$ cat config.mk
export PLATFORM = asap7
export DESIGN_NAME = command_parser_rw
export DESIGN_NICKNAME = d
export VERILOG_FILES = /design/src/rtl/command_parser_rw.sv
export SDC_FILE = /design/constraint.sdc
export NUM_CORES = 1
export LEC_CHECK = 0
export BUFFER_PORTS_ARGS = -buffer_cell BUFx2_ASAP7_75t_R
export CORE_ASPECT_RATIO = 1.5
export CORE_MARGIN = 1.5
export CORE_UTILIZATION = 34
export CORNER = TC
export CTS_CLUSTER_SIZE = 28
export DETAILED_ROUTE_END_ITERATION = 10
export PLACE_DENSITY = 0.53
export RECOVER_POWER = 25
export REMOVE_ABC_BUFFERS = 1
export SLEW_MARGIN = 25
export SYNTH_ARGS = -nofsm -noshare
export SYNTH_HDL_FRONTEND = slang
export SYNTH_SLANG_ARGS = --single-unit
$ cat constraint.sdc
# times in ps, capacitances in fF
create_clock -name clk -period 380 [get_ports clk]
set_input_delay 38 -clock clk [delete_from_list [all_inputs] [get_ports clk]]
set_output_delay 38 -clock clk [all_outputs]
set_load 10 [all_outputs]
$ cat src/rtl/command_parser_rw.sv
// Word-stream command parser: decodes write/read frames, drives a simple
// register bus and returns an ACK word or the read value on the tx link.
module command_parser_rw #(
  parameter int unsigned WORD_WIDTH     = 8,
  parameter int unsigned ADDR_WORDS     = 1,
  parameter int unsigned VALUE_WORDS    = 4,
  parameter int unsigned READ_LATENCY   = 1,
  parameter int unsigned TIMEOUT_CYCLES = 100000,
  parameter int unsigned CMD_WRITE      = 'h01,
  parameter int unsigned CMD_READ       = 'h02,
  parameter int unsigned ACK_WORD       = 'h06
) (
  input  logic                                clk,
  input  logic                                i_reset_n,
  input  logic [WORD_WIDTH-1:0]               i_rx_data,
  input  logic                                i_rx_dv,
  output logic [WORD_WIDTH-1:0]               o_tx_data,
  output logic                                o_tx_dv,
  input  logic                                i_tx_busy,
  output logic [ADDR_WORDS*WORD_WIDTH-1:0]    o_w_addr,
  output logic [VALUE_WORDS*WORD_WIDTH-1:0]   o_w_data,
  output logic                                o_w_en,
  output logic [ADDR_WORDS*WORD_WIDTH-1:0]    o_r_addr,
  output logic                                o_r_en,
  input  logic [VALUE_WORDS*WORD_WIDTH-1:0]   i_r_data,
  output logic                                o_err,
  output logic                                o_busy
);

  localparam int unsigned W         = WORD_WIDTH;
  localparam int unsigned AW        = ADDR_WORDS * WORD_WIDTH;
  localparam int unsigned VW        = VALUE_WORDS * WORD_WIDTH;
  localparam int unsigned MAX_WORDS = (ADDR_WORDS > VALUE_WORDS) ? ADDR_WORDS : VALUE_WORDS;
  localparam int unsigned CNT_W     = $clog2(MAX_WORDS + 1);
  localparam int unsigned TMR_W     = $clog2(TIMEOUT_CYCLES + 1);
  localparam int unsigned LAT_W     = $clog2(READ_LATENCY + 1);

  typedef enum logic [2:0] {
    S_IDLE, S_ADDR, S_VALUE, S_WRITE, S_READ_REQ, S_READ_WAIT, S_TX_LOAD, S_TX_WAIT
  } state_e;

  state_e          state_q, state_d;
  logic            is_read_q, is_read_d;
  logic [CNT_W-1:0] word_cnt_q, word_cnt_d;
  logic [TMR_W-1:0] timer_q, timer_d;
  logic [LAT_W-1:0] lat_q, lat_d;
  logic [AW-1:0]   addr_sh_q, addr_sh_d;
  logic [VW-1:0]   data_sh_q, data_sh_d;
  logic [VW-1:0]   resp_q, resp_d;
  logic [W-1:0]    tx_data_q, tx_data_d;
  logic            tx_dv_q, tx_dv_d;
  logic [AW-1:0]   w_addr_q, w_addr_d;
  logic [VW-1:0]   w_data_q, w_data_d;
  logic            w_en_q, w_en_d;
  logic [AW-1:0]   r_addr_q, r_addr_d;
  logic            r_en_q, r_en_d;
  logic            err_q, err_d;
  logic            busy_q, busy_d;
  logic [AW-1:0]   addr_nxt;
  logic [VW-1:0]   data_nxt;

  // State and output registers
  always_ff @(posedge clk or negedge i_reset_n) begin
    if (!i_reset_n) begin
      state_q    <= S_IDLE;
      is_read_q  <= 1'b0;
      word_cnt_q <= '0;
      timer_q    <= '0;
      lat_q      <= '0;
      addr_sh_q  <= '0;
      data_sh_q  <= '0;
      resp_q     <= '0;
      tx_data_q  <= '0;
      tx_dv_q    <= 1'b0;
      w_addr_q   <= '0;
      w_data_q   <= '0;
      w_en_q     <= 1'b0;
      r_addr_q   <= '0;
      r_en_q     <= 1'b0;
      err_q      <= 1'b0;
      busy_q     <= 1'b0;
    end else begin
      state_q    <= state_d;
      is_read_q  <= is_read_d;
      word_cnt_q <= word_cnt_d;
      timer_q    <= timer_d;
      lat_q      <= lat_d;
      addr_sh_q  <= addr_sh_d;
      data_sh_q  <= data_sh_d;
      resp_q     <= resp_d;
      tx_data_q  <= tx_data_d;
      tx_dv_q    <= tx_dv_d;
      w_addr_q   <= w_addr_d;
      w_data_q   <= w_data_d;
      w_en_q     <= w_en_d;
      r_addr_q   <= r_addr_d;
      r_en_q     <= r_en_d;
      err_q      <= err_d;
      busy_q     <= busy_d;
    end
  end

  // Next-state and output logic
  always_comb begin
    state_d    = state_q;
    is_read_d  = is_read_q;
    word_cnt_d = word_cnt_q;
    timer_d    = timer_q;
    lat_d      = lat_q;
    addr_sh_d  = addr_sh_q;
    data_sh_d  = data_sh_q;
    resp_d     = resp_q;
    tx_data_d  = tx_data_q;
    tx_dv_d    = 1'b0;
    w_addr_d   = w_addr_q;
    w_data_d   = w_data_q;
    w_en_d     = 1'b0;
    r_addr_d   = r_addr_q;
    r_en_d     = 1'b0;
    err_d      = 1'b0;
    addr_nxt   = (addr_sh_q << W) | AW'(i_rx_data);
    data_nxt   = (data_sh_q << W) | VW'(i_rx_data);

    // Words arriving while a command is being executed are dropped
    if (i_rx_dv && !(state_q inside {S_IDLE, S_ADDR, S_VALUE})) begin
      err_d = 1'b1;
    end

    case (state_q)
      S_IDLE: begin
        if (i_rx_dv) begin
          if (i_rx_data == W'(CMD_WRITE) || i_rx_data == W'(CMD_READ)) begin
            state_d    = S_ADDR;
            is_read_d  = (i_rx_data == W'(CMD_READ));
            word_cnt_d = '0;
            timer_d    = '0;
          end else begin
            err_d = 1'b1;
          end
        end
      end

      S_ADDR: begin
        if (i_rx_dv) begin
          addr_sh_d = addr_nxt;
          timer_d   = '0;
          if (word_cnt_q == CNT_W'(ADDR_WORDS - 1)) begin
            word_cnt_d = '0;
            if (is_read_q) begin
              r_addr_d = addr_nxt;
              r_en_d   = 1'b1;
              state_d  = S_READ_REQ;
            end else begin
              state_d = S_VALUE;
            end
          end else begin
            word_cnt_d = word_cnt_q + CNT_W'(1);
          end
        end else if (timer_q == TMR_W'(TIMEOUT_CYCLES - 1)) begin
          state_d = S_IDLE;
          err_d   = 1'b1;
        end else begin
          timer_d = timer_q + TMR_W'(1);
        end
      end

      S_VALUE: begin
        if (i_rx_dv) begin
          data_sh_d = data_nxt;
          timer_d   = '0;
          if (word_cnt_q == CNT_W'(VALUE_WORDS - 1)) begin
            word_cnt_d = '0;
            w_addr_d   = addr_sh_q;
            w_data_d   = data_nxt;
            w_en_d     = 1'b1;
            state_d    = S_WRITE;
          end else begin
            word_cnt_d = word_cnt_q + CNT_W'(1);
          end
        end else if (timer_q == TMR_W'(TIMEOUT_CYCLES - 1)) begin
          state_d = S_IDLE;
          err_d   = 1'b1;
        end else begin
          timer_d = timer_q + TMR_W'(1);
        end
      end

      S_WRITE: begin
        resp_d     = VW'(W'(ACK_WORD)) << (VW - W);
        word_cnt_d = CNT_W'(1);
        state_d    = S_TX_LOAD;
      end

      S_READ_REQ: begin
        lat_d   = '0;
        state_d = S_READ_WAIT;
      end

      S_READ_WAIT: begin
        if (lat_q == LAT_W'(READ_LATENCY - 1)) begin
          resp_d     = i_r_data;
          word_cnt_d = CNT_W'(VALUE_WORDS);
          state_d    = S_TX_LOAD;
        end else begin
          lat_d = lat_q + LAT_W'(1);
        end
      end

      S_TX_LOAD: begin
        if (!i_tx_busy) begin
          tx_data_d  = resp_q[VW-1 -: W];
          tx_dv_d    = 1'b1;
          resp_d     = resp_q << W;
          word_cnt_d = word_cnt_q - CNT_W'(1);
          state_d    = S_TX_WAIT;
        end
      end

      S_TX_WAIT: begin
        // tx_dv_q marks the first cycle, where the transmitter may not yet report busy
        if (!tx_dv_q && !i_tx_busy) begin
          state_d = (word_cnt_q == '0) ? S_IDLE : S_TX_LOAD;
        end
      end

      default: state_d = S_IDLE;
    endcase

    busy_d = (state_d != S_IDLE);
  end

  assign o_tx_data = tx_data_q;
  assign o_tx_dv   = tx_dv_q;
  assign o_w_addr  = w_addr_q;
  assign o_w_data  = w_data_q;
  assign o_w_en    = w_en_q;
  assign o_r_addr  = r_addr_q;
  assign o_r_en    = r_en_q;
  assign o_err     = err_q;
  assign o_busy    = busy_q;

endmodule

======== Word level (Yosys, flattened, before mapping) ========
Index checks and enable logic that the tools add are counted.
operators by class
  multiplexer cells ....................... 47
  $add $sub $neg .......................... 4
  shifts and indexed selects .............. 0
  order comparisons ....................... 0
  multiply operators ...................... 0
  equality and inequality tests ........... 18
  reduce and logical (&&, ||, !) cells .... 24
  divide/modulo/power cells ............... 0
  bitwise gates (word level) .............. 2
operators by type and width
  kind                                                                   count
  32-bit one-hot mux with 3 select lines                                 1
  17-bit 2-to-1 mux                                                      4
  32-bit 2-to-1 mux                                                      2
  3-bit 2-to-1 mux                                                       20
  17-bit one-hot mux with 2 select lines                                 1
  32-bit by 8-bit bitwise OR with 32-bit output                          1
  3-bit one-hot mux with 8 select lines                                  1
  3-bit one-hot mux with 6 select lines                                  1
  17-bit by 1-bit adder with 17-bit output, second input constant        1
  17-bit equality test, second input constant                            1
  1-bit 2-to-1 mux                                                       15
  3-bit equality test, second input constant                             4
  2-bit inequality test, second input constant                           5
  3-bit by 2-bit equality test with 1-bit output, second input constant  3
  3-bit AND reduction                                                    3
  3-bit nonzero test                                                     3
  8-bit by 1-bit equality test with 1-bit output, second input constant  1
  8-bit by 2-bit equality test with 1-bit output, second input constant  1
  4-bit AND reduction                                                    2
  7-bit AND reduction                                                    1
  3-bit logical NOT                                                      2
  2-bit AND reduction                                                    3
  6-bit nonzero test                                                     1
  1-bit one-hot mux with 2 select lines                                  2
  other kinds (12)                                                       16
storage, ports and cells
  bits in registers ....................... 150
  input port bits ......................... 44
  latch bits .............................. 0
  output and inout bits ................... 61
  logic and storage cells ................. 112
  memory bits (writable) .................. 0
  memory bits (read-only) ................. 0
  memories ................................ 0

======== Depth between registers and ports, before layout ========
Gate-level depths: netlist (run 1).
  depth in word-level cells ............... 8
  depth in mapped cells ................... 8
  mapped depth without buffers ............ 5

======== Worst setup path after synthesis (run 1) ========
No wires, ideal clock.
  path kind ............................... register to register
  start point ............................. register timer_q[0]
  end point ............................... register timer_q[16]
  clock period less this slack ............ 314.0 ps
  cell stages (with the launch flop) ...... 7
  required time ........................... 353.5 ps
  path slack .............................. 66.0 ps
  arrival time ............................ 287.5 ps
  library setup time ...................... 26.5 ps
  cell sequence ........................... DFFASRHQNx1 > OR5x1 > OR3x1 > BUFx2 > OR5x1 > OR3x1 > AOI211x1
between the ends
  word-level cells in the longest chain between the ends .. 4
ends and longest elaborated chain
  item                                      line      source
  start: declaration                        45        logic [TMR_W-1:0] timer_q, timer_d;
  start signal: assignment                  86        timer_q <= timer_d;
  17-bit by 1-bit adder with 17-bit output  163, 184
  17-bit 2-to-1 mux                         159, 180
  17-bit 2-to-1 mux                         168       if (i_rx_dv) begin
  17-bit one-hot mux with 2 select lines    129       case (state_q)
Parallel ways exist; a longest one is shown, timed or not. The select of a mux whose other input is x is not followed.
A chain may end at the register's enable or synchronous reset.

======== Worst setup path in the final report (run 1) ========
  start point ............................. register state_q[2]
  end point ............................... register timer_q[13]
between the ends
  word-level cells in the longest chain between the ends .. 4
ends and longest elaborated chain
  item                                                                                                                     line  source
  start: declaration                                                                                                       42    state_e state_q, state_d;
  start signal: assignment                                                                                                 83    state_q <= state_d;
  3-bit by 1-bit equality test with 1-bit output / 3-bit by 2-bit equality test with 1-bit output (equally long branches)  129
  2-bit OR reduction (no source line)                                                                                      -
  3-bit inequality test (no source line) / 2-bit nonzero test (equally long branches)                                      -
  4-bit AND reduction (no source line)                                                                                     -
Parallel ways exist; a longest one is shown, timed or not.

==> results of run 1 <==
## layer usage
| layer | track usage, % | share of wire [%] | vias up |
|---|---|---|---|
| M7 | 0 | 0 | - |
| M6 | 0 | 0 | 0 |
| M5 | 2.21 | 3.7 | 0 |
| M4 | 1.98 | 6.7 | 71 |
| M3 | 13.3 | 50 | 305 |
| M2 | 14.0 | 39 | 4123 |
| M1 | - | - | 2786 |
## where the power goes
| part | switching, uW | internal [uW] |
|---|---|---|
| registers | 107 | 646 |
| clock network | 179 | 242 |
| logic | 529 | 368 |
| total | 814 | 1260 |
## worst max-delay path by stage
stage	start	cells after the start	slack, ps	endpoint
2_1_floorplan	state_q[2]	4	-172	o_w_addr[0]
3_3_place_gp	state_q[2]	5	49	timer_q[13]
3_5_place_dp	state_q[2]	5	45	timer_q[13]
4_1_cts	state_q[2]	5	41	timer_q[13]
5_1_grt	state_q[2]	5	28	timer_q[13]
6_report	state_q[2]	5	37	timer_q[13]
## area by class of cell
cell class | instances | area [um^2] | share of cell area (%)
well taps | 156 | 4.55 | 3.44
clock buffers | 24 | 4.42 | 3.34
tie cells | 149 | 6.52 | 4.93
flip-flops and latches | 149 | 56.5 | 42.7
inverters | 118 | 5.18 | 3.91
repair buffers | 202 | 15.2 | 11.5
clock inverters | 6 | 0.525 | 0.397
multi-input cells | 371 | 39.3 | 29.7
## state kept, by name, indices dropped and copies added (netlist names), 3 cells and up
register / cells
addr_sh_q: 8
data_sh_q: 24
o_r_addr: 8
o_tx_data: 8
o_w_addr: 8
o_w_data: 32
resp_q: 32
state_q: 3
timer_q: 17
word_cnt_q: 3
## metrics by stage
step	util, %	total power, uW
detailed placement	40.4	1650
global placement	40.4	1650
global route	44.0	2150
finish	44.0	2070
floorplan	-	1480
CTS	43.6	2080
## layout by cell type (no fill, tap or decap), types with 18 or more instances in the layout
| master | n |
|---|---|
| AO221x1 | 22 |
| NOR2x1 | 23 |
| OA21x2 | 78 |
| TIEHIx1 | 149 |
| NAND2x1 | 53 |
| AND2x2 | 28 |
| AO21x1 | 32 |
| AOI21x1 | 21 |
| BUFx10 | 18 |
| DFFASRHQNx1 | 149 |
| INVx1 | 117 |
| BUFx2 | 189 |
## worst max-delay path, delay by kind of cell, from the launching register on
kind	cells	cell delay, ps
AOI/OAI and AO/OA	3	129
DFF	1	97
and+or+nand+nor	2	105
## timing repair
action | in CTS | in global routing
hold buffers | 64 | 18
resized for setup | 0 | 0
endpoints found under the hold margin | 129 | 20
setup buffers | 0 | 0
## logic make-up (layout without fill, tap and decap cells)
family                     count (synthesis)  count (layout)  synth area share (%)
and+or+nand+nor                          169             169                  15.2
AOI/OAI and AO/OA                        199             199                  22.2
buffers and inverters                    159             350                  7.84
other                                      1             149                0.0421
xor gates and xnor gates                   2               2                 0.308
DFF                                      149             149                  54.3
adders and majority gates                  1               1                 0.126
==> flow_summary.json, run 1 <==
{
  "status": "complete, no violations",
  "synth.area.top_cells": "DFFASRHQNx1 54%, OA21x2 7.7%, INVx1 5.0%",
  "dieArea_um2": 422,
  "m4_length_um": 148,
  "min_delay_worst_endpoint": "resp_q[27]",
  "grt_pass1_vias": 6665,
  "cts-buffers-inserted": 17,
  "fillers": 1533,
  "placed_area_um2": 121,
  "drtPass1Iterations": 3,
  "drt-m2-wl_um": 872,
  "rows": 78,
  "drt_iter0_markers": 212,
  "tns_ps": 0,
  "stdcell_area_um2": 132,
  "ys_top_cells_by_count": "149 x DFFASRHQNx1, 118 x INVx1, 78 x OA21x2",
  "worst-r2r-cell-count": 5,
  "totalWireLength_mm": 2.22,
  "grt_start_max_net_pins": 59,
  "slew_viol_final": 0,
  "leakage_uw": 0.0934,
  "final_cells": 1175,
  "skew_ps": 8.29,
  "synthArstFlopShare_pct": 100,
  "setup_viol": 0,
  "tightest_slew_ps": 294,
  "period_minus_slack_ps": 343,
  "viasPerCell": 6.20,
  "holdCritStartpoint": "i_r_data[27]",
  "yosys_warnings": 1,
  "hold_viol": 0,
  "cpMaxStageDelayCell": "DFFASRHQNx1",
  "maxCapViolCount": 0,
  "critPathKind": "flop to flop",
  "r2r-start": "state_q[2]",
  "cp_max_fo": 16,
  "die_w_um": 17.3,
  "route.m3.wl_mm": 1.12,
  "max_freq_mhz": 2920,
  "ir_drop_mv": 4.19,
  "whs_ps": 7.22,
  "crit_path_start_kind": "flop",
  "critical_path_arrival_ps": 418,
  "routed-via-count": 7285,
  "fp.coreArea_um2": 300,
  "root_buffer": "BUFx4",
  "synth_seq_cells": 149,
  "cts_tree": "done",
  "synth_ff_type": "DFFASRHQNx1",
  "grt_overflow": 0,
  "synth.avg_cell_area_um2": 0.153,
  "place_inst": 1063,
  "final_nets": 1052,
  "ioPinCount": 105,
  "hold_depth": 4,
  "yosys.area.top_type": "DFFASRHQNx1",
  "hp-class": "input port to flop",
  "yosysMostFrequentCell": "DFFASRHQNx1",
  "cts_max_level": 4,
  "initial_core_util_pct": 34.6,
  "grt_first_pass_wirelength_mm": 3.48,
  "rr_endpoint": "timer_q[13]",
  "critPathMaxStageDelay_ps": 97,
  "synth_top_area_share_pct": 54.3,
  "wire_per_inst_um": 1.89,
  "fin_ws_ps": 37.5,
  "dp_hpwl_mm": 1.52,
  "area_delta_synth_final_pct": 27.1,
  "grt_usage_pct": 6.43,
  "syn_inst": 680,
  "clockBufferDepth": 2,
  "slew_headroom_pct": 8.27,
  "rrSetupSlack_ps": 37,
  "path_cells": "OAI21x1 > OR2x2 > OA21x2 > OR5x1 > OA211x2",
  "synth-seq-area-share_pct": 54.3,
  "clkTransAtPathRegs_ps": 15,
  "clock_latency_ps": 88,
  "remaining_drc_errors": 0,
  "period_share_pct": 90.1,
  "drtAntennaViolNets": 0,
  "rsz0062_at_grt": "no",
  "clock-sinks": 149,
  "layout-drive-gt1-share_pct": 36.4,
  "routabilityCongestion": 0.552,
  "placement.io_buffers": 104,
  "cp.required_ps": 456,
  "ys_types": 33,
  "dp_slack_ps": 45.0,
  "antenna_cells": 0,
  "endpoint_kind": "flop",
  "synth_area_um2": 104,
  "power_density_mw_per_mm2": 15700,
  "fp.dieH_um": 24.4
}
(Power assumes the default switching activity.)
==> run 2, diff against run 1 <==
CORE_ASPECT_RATIO = not set   (was 1.5)
==> run 2 against run 1 <==
  * Die area down 0.52%
  * Sequential share of layout area increased by 0.62 points
  * Register-to-register slack gained 3 ps
  * Clock skew decreased by 2.0 ps
  * Sequential power is 0.9% lower
  * Clock-buffer cell count decreased by 2
  * Critical endpoint is now timer_q[1]
  * Largest cell class unchanged
  * Largest power group unchanged
==> flow_summary.json, run 2 (synthesis gave the netlist of run 1 again) <==
{
  "status": "complete, no violations",
  "die_w_um": 20.5,
  "slew_viol_final": 0,
  "final_cells": 1135,
  "area_delta_synth_final_pct": 25.3,
  "critical_path_arrival_ps": 405,
  "layout-drive-gt1-share_pct": 35.7,
  "cpMaxStageDelayCell": "DFFASRHQNx1",
  "rsz0062_at_grt": "no",
  "grt_pass1_vias": 6574,
  "drt_iter0_markers": 210,
  "rows": 64,
  "place_inst": 1037,
  "grt_overflow": 0,
  "critPathMaxStageDelay_ps": 72,
  "grt.m4_usage_pct": 1.88,
  "regArea_um2": 56.5,
  "hp-class": "input port to flop",
  "power_density_mw_per_mm2": 15800,
  "stdcell_area_um2": 130,
  "cts-buffers-inserted": 17,
  "ir_drop_mv": 3.58,
  "multiInputGateArea_um2": 39.3,
  "critPathKind": "flop to flop",
  "rrSetupSlack_ps": 40,
  "cts_max_level": 4,
  "tightest_slew_ps": 254,
  "slew_headroom_pct": 20.7,
  "layout_common_cells": "175 x BUFx2, 149 x DFFASRHQNx1, 149 x TIEHIx1",
  "clock-sinks": 149,
  "worst-path-buf-inv": 0,
  "leakage_uw": 0.0924,
  "maxCapViolCount": 0,
  "ctsResizeCount": 0,
  "final_nets": 1041,
  "hold_depth": 3,
  "hold_viol": 0,
  "skew_ps": 6.26,
  "clockBufferDepth": 2,
  "grt_start_max_net_pins": 53,
  "antenna_cells": 0,
  "rr_endpoint": "timer_q[1]",
  "clock_latency_ps": 85,
  "initial_core_util_pct": 34.5,
  "crit_family": "simple AND/OR/NAND/NOR gates",
  "dieArea_um2": 420,
  "fillers": 1568,
  "fp.dieH_um": 20.5,
  "drtAntennaViolNets": 0,
  "period_share_pct": 89.4,
  "crit_path_start_kind": "flop",
  "root_buffer": "BUFx4",
  "period_minus_slack_ps": 340,
  "holdCritStartpoint": "i_rx_data[2]",
  "worst-r2r-cell-count": 5,
  "whs_ps": 3.15,
  "endpoint_kind": "flop",
  "tns_ps": 0,
  "grt_first_pass_wirelength_mm": 3.35,
  "final_util_pct": 43.2,
  "drtPass1Iterations": 4,
  "viasPerCell": 6.34,
  "cp_max_fo": 11,
  "max_freq_mhz": 2940,
  "grt_use_m3_pct": 12.3,
  "setup_viol": 0,
  "ioPinCount": 105,
  "fp.coreArea_um2": 301,
  "cts_tree": "done",
  "path_cells": "OR5x1 > OR4x2 > NOR3x1 > OA31x2 > OA21x2",
  "remaining_drc_errors": 0,
  "use_m2_pct": 15.2,
  "r2r-start": "timer_q[0]",
  "grt_usage_pct": 6.33,
  "grt-busiest-layer": "M2",
  "routed-via-count": 7201,
  "routabilityCongestion": 0.517,
  "wire_per_inst_um": 1.90,
  "layout_commonest_cell": "BUFx2",
  "placement.io_buffers": 104,
  "cp.required_ps": 445,
  "totalWireLength_mm": 2.16,
  "min_delay_worst_endpoint": "addr_sh_q[2]",
  "dp_hpwl_mm": 1.47,
  "clkTransAtPathRegs_ps": 16,
  "placed_area_um2": 121
}
## run 2: changes by cell type in the layout (fill, tap and decap cells not counted), sizes merged
| cell | delta |
|---|---|
| BUF | -13 |
| INV | +1 |
## run 2: routing by layer
metal / wire [um] / vias to the layer above
M2: 908 / 4052
M3: 1020 / 326
M4: 166 / 60
M1: - / 2763
M5: 62 / 0
M7: 0 / -
M6: 0 / 0
## run 2: stage by stage
stage	setup slack, ps	power [uW]
after floorplan	-172	1480
after global placement	53.0	1640
after detailed placement	47.1	1650
after CTS	42.6	2070
after global routing	33.5	2130
final	40.3	2050
## run 2: tightest hold or removal path, delay by kind of cell
family                 cells  cell delay, ps
buffers and inverters      2              39
AOI/OAI and AO/OA          1              25
## run 2: final cells by class
type	instances	area share, %
inverters	118	3.97
tie cells	149	5.00
repair buffers	191	11.0
multi-input cells	371	30.2
clock inverters	7	0.447
well taps	128	2.86
clock buffers	22	3.20
flip-flops and latches	149	43.3
## run 2: repair_timing
action                                 CTS  global route
setup buffers                            0             0
endpoints found under the hold margin  126            14
hold buffers                            60             9
## run 2: where the power goes
group          leakage, uW  total, uW  internal (uW)  switching, uW
logic               0.0604        897            367            530
registers           0.0253        746            646            100
clock network      0.00679        410            232            179
total               0.0924       2050           1240            808
## run 2: worst max-delay path by stage
stage                    start     endpoint  slack (ps)  cells after the start
floorplan           state_q[2]  o_w_addr[0]        -172                      4
global placement    timer_q[0]   timer_q[1]          53                      5
detailed placement  timer_q[0]  timer_q[13]          47                      5
CTS                 timer_q[0]   timer_q[1]          43                      5
global route        timer_q[0]   timer_q[1]          34                      5
finish              timer_q[0]   timer_q[1]          40                      5
==> run 3, diff against run 2 <==
REMOVE_ABC_BUFFERS = not set   (was 1)
==> run 3 against run 2 <==
  * The flow now finishes with violations (max-slew violations)
  * Sequential share of layout area about the same
  * Largest cell class unchanged
  * Power rose by 1.0%
  * Maximum frequency down 2.5%
  * Highest routed layer unchanged
  * Die area is the same
==> flow_summary.json, run 3 (synthesis gave the netlist of run 1 again) <==
{
  "status": "complete, but fails checks",
  "violations": "max-slew violations",
  "use_m2_pct": 14.4,
  "layout_commonest_cell": "BUFx2",
  "maxCapViolCount": 0,
  "grt.m4_usage_pct": 1.92,
  "grt_start_max_net_pins": 149,
  "stdcell_area_um2": 130,
  "endpoint_kind": "flop",
  "wire_per_inst_um": 1.92,
  "clockBufferDepth": 2,
  "cts_tree": "done",
  "placement.io_buffers": 104,
  "fp.dieH_um": 20.5,
  "viasPerCell": 6.44,
  "remaining_drc_errors": 0,
  "slew_headroom_pct": -6.26,
  "cpMaxStageDelayCell": "DFFASRHQNx1",
  "skew_ps": 6.26,
  "routed-via-count": 7294,
  "regArea_um2": 56.5,
  "rows": 64,
  "critPathMaxStageDelay_ps": 99,
  "area_delta_synth_final_pct": 25.2,
  "tightest_slew_ps": 340,
  "dieArea_um2": 420,
  "hold_viol": 0,
  "grt_first_pass_wirelength_mm": 3.33,
  "rsz0062_at_grt": "no",
  "holdBufCountCts": 60,
  "clock-sinks": 149,
  "drtPass1Iterations": 5,
  "clkTransAtPathRegs_ps": 18,
  "max_freq_mhz": 2870,
  "setup_viol": 0,
  "postCtsSetupBuffers": 0,
  "ir_drop_mv": 3.94,
  "hp-class": "input port to flop",
  "grt-busiest-layer": "M2",
  "drtAntennaViolNets": 0,
  "grt_overflow": 0,
  "layout-drive-gt1-share_pct": 35.5,
  "crit_path_start_kind": "flop",
  "crit_family": "simple AND/OR/NAND/NOR gates",
  "leakage_uw": 0.0921,
  "ctsResizeCount": 0,
  "ioPinCount": 105,
  "critPathKind": "flop to flop",
  "fp.coreArea_um2": 301,
  "grt_use_m3_pct": 12.4,
  "cp.required_ps": 443,
  "period_share_pct": 91.7,
  "die_w_um": 20.5,
  "cts_max_level": 4,
  "tns_ps": 0,
  "path_cells": "NAND2x1 > OR5x1 > INVx2 > BUFx10 > OA21x2",
  "cts-buffers-inserted": 17,
  "multiInputGateArea_um2": 39.3,
  "initial_core_util_pct": 34.5,
  "critical_path_arrival_ps": 412,
  "layout_common_cells": "173 x BUFx2, 149 x DFFASRHQNx1, 149 x TIEHIx1",
  "totalWireLength_mm": 2.17,
  "grt_pass1_vias": 6457,
  "clock_latency_ps": 85,
  "drt_iter0_markers": 197,
  "dp_hpwl_mm": 1.44,
  "antenna_cells": 0,
  "placed_area_um2": 120,
  "final_nets": 1035,
  "worst-path-buf-inv": 2,
  "grt_usage_pct": 6.25,
  "routabilityCongestion": 0.533,
  "slew_viol_final": 64,
  "period_minus_slack_ps": 348,
  "fillers": 1549,
  "cp_max_fo": 68,
  "power_density_mw_per_mm2": 15900,
  "root_buffer": "BUFx4"
}
==> run 3: cell types whose count changed in the layout (fill, tap and decap cells not counted) <==
cell	change
INVx5	+2
INVx4	+1
BUFx10	+3
BUFx8	-2
BUFx4	+1
INVx3	-1
BUFx6f	-2
BUFx2	-2
BUFx3	-3
==> run 3: power by group <==
group	switching (uW)	leakage [uW]	total, uW	internal, uW
Sequential	106	0.0253	752	646
Clock	188	0.00727	430	242
Combinational	527	0.0596	892	365
==> run 3: through the flow <==
step                      hold slack [ps]  utilization, %  total power (uW)  instances  worst slack (ps)
final                                3.25            43.2              2070       1132              31.6
after floorplan                      16.8               -              1510        828              66.0
after global routing               0.0262            43.2              2150       1132              18.4
after CTS                            1.09            43.0              2090       1124              34.7
after detailed placement             35.7            39.9              1650       1032              39.1
after global placement               35.7            39.9              1650       1032              40.4
==> run 3: path summary, 6_finish.rpt <==
check                                   start       endpoint  slack (ps)  cells after the start
worst min register to register  data_sh_q[16]  data_sh_q[16]          59                      1
worst max-delay path               state_q[2]   o_w_data[28]          32                      5
worst min-delay path             i_rx_data[0]   data_sh_q[0]           3                      3
worst max register to register     state_q[2]   o_w_data[28]          32                      5
max in group asynchronous           i_reset_n     timer_q[0]          60                      7
min in group asynchronous           i_reset_n    o_w_addr[2]          10                      5
==> run 3: worst register-to-register path, stage delays in order, from the launching register on <==
cell,delay (ps)
DFFASRHQNx1,99
NAND2x1,44
OR5x1,62
INVx2,22
BUFx10,42
OA21x2,59
==> run 3: final cells by class <==
class	instances	area share [%]
multi-input combinational	371	30.2
inverter	118	3.97
clock inverter	9	0.616
timing repair buffer	185	10.7
clock buffer	23	3.30
tie	149	5.01
sequential	149	43.4
tap	128	2.87
==> run 3: layer usage <==
layer	vias to the layer above	part of all wire (%)	wire length, um
M1	2754	-	-
M2	4113	40	872
M3	361	49	1060
M4	66	7.4	161
M5	0	3.5	76
M6	0	0	0
M7	-	0	0
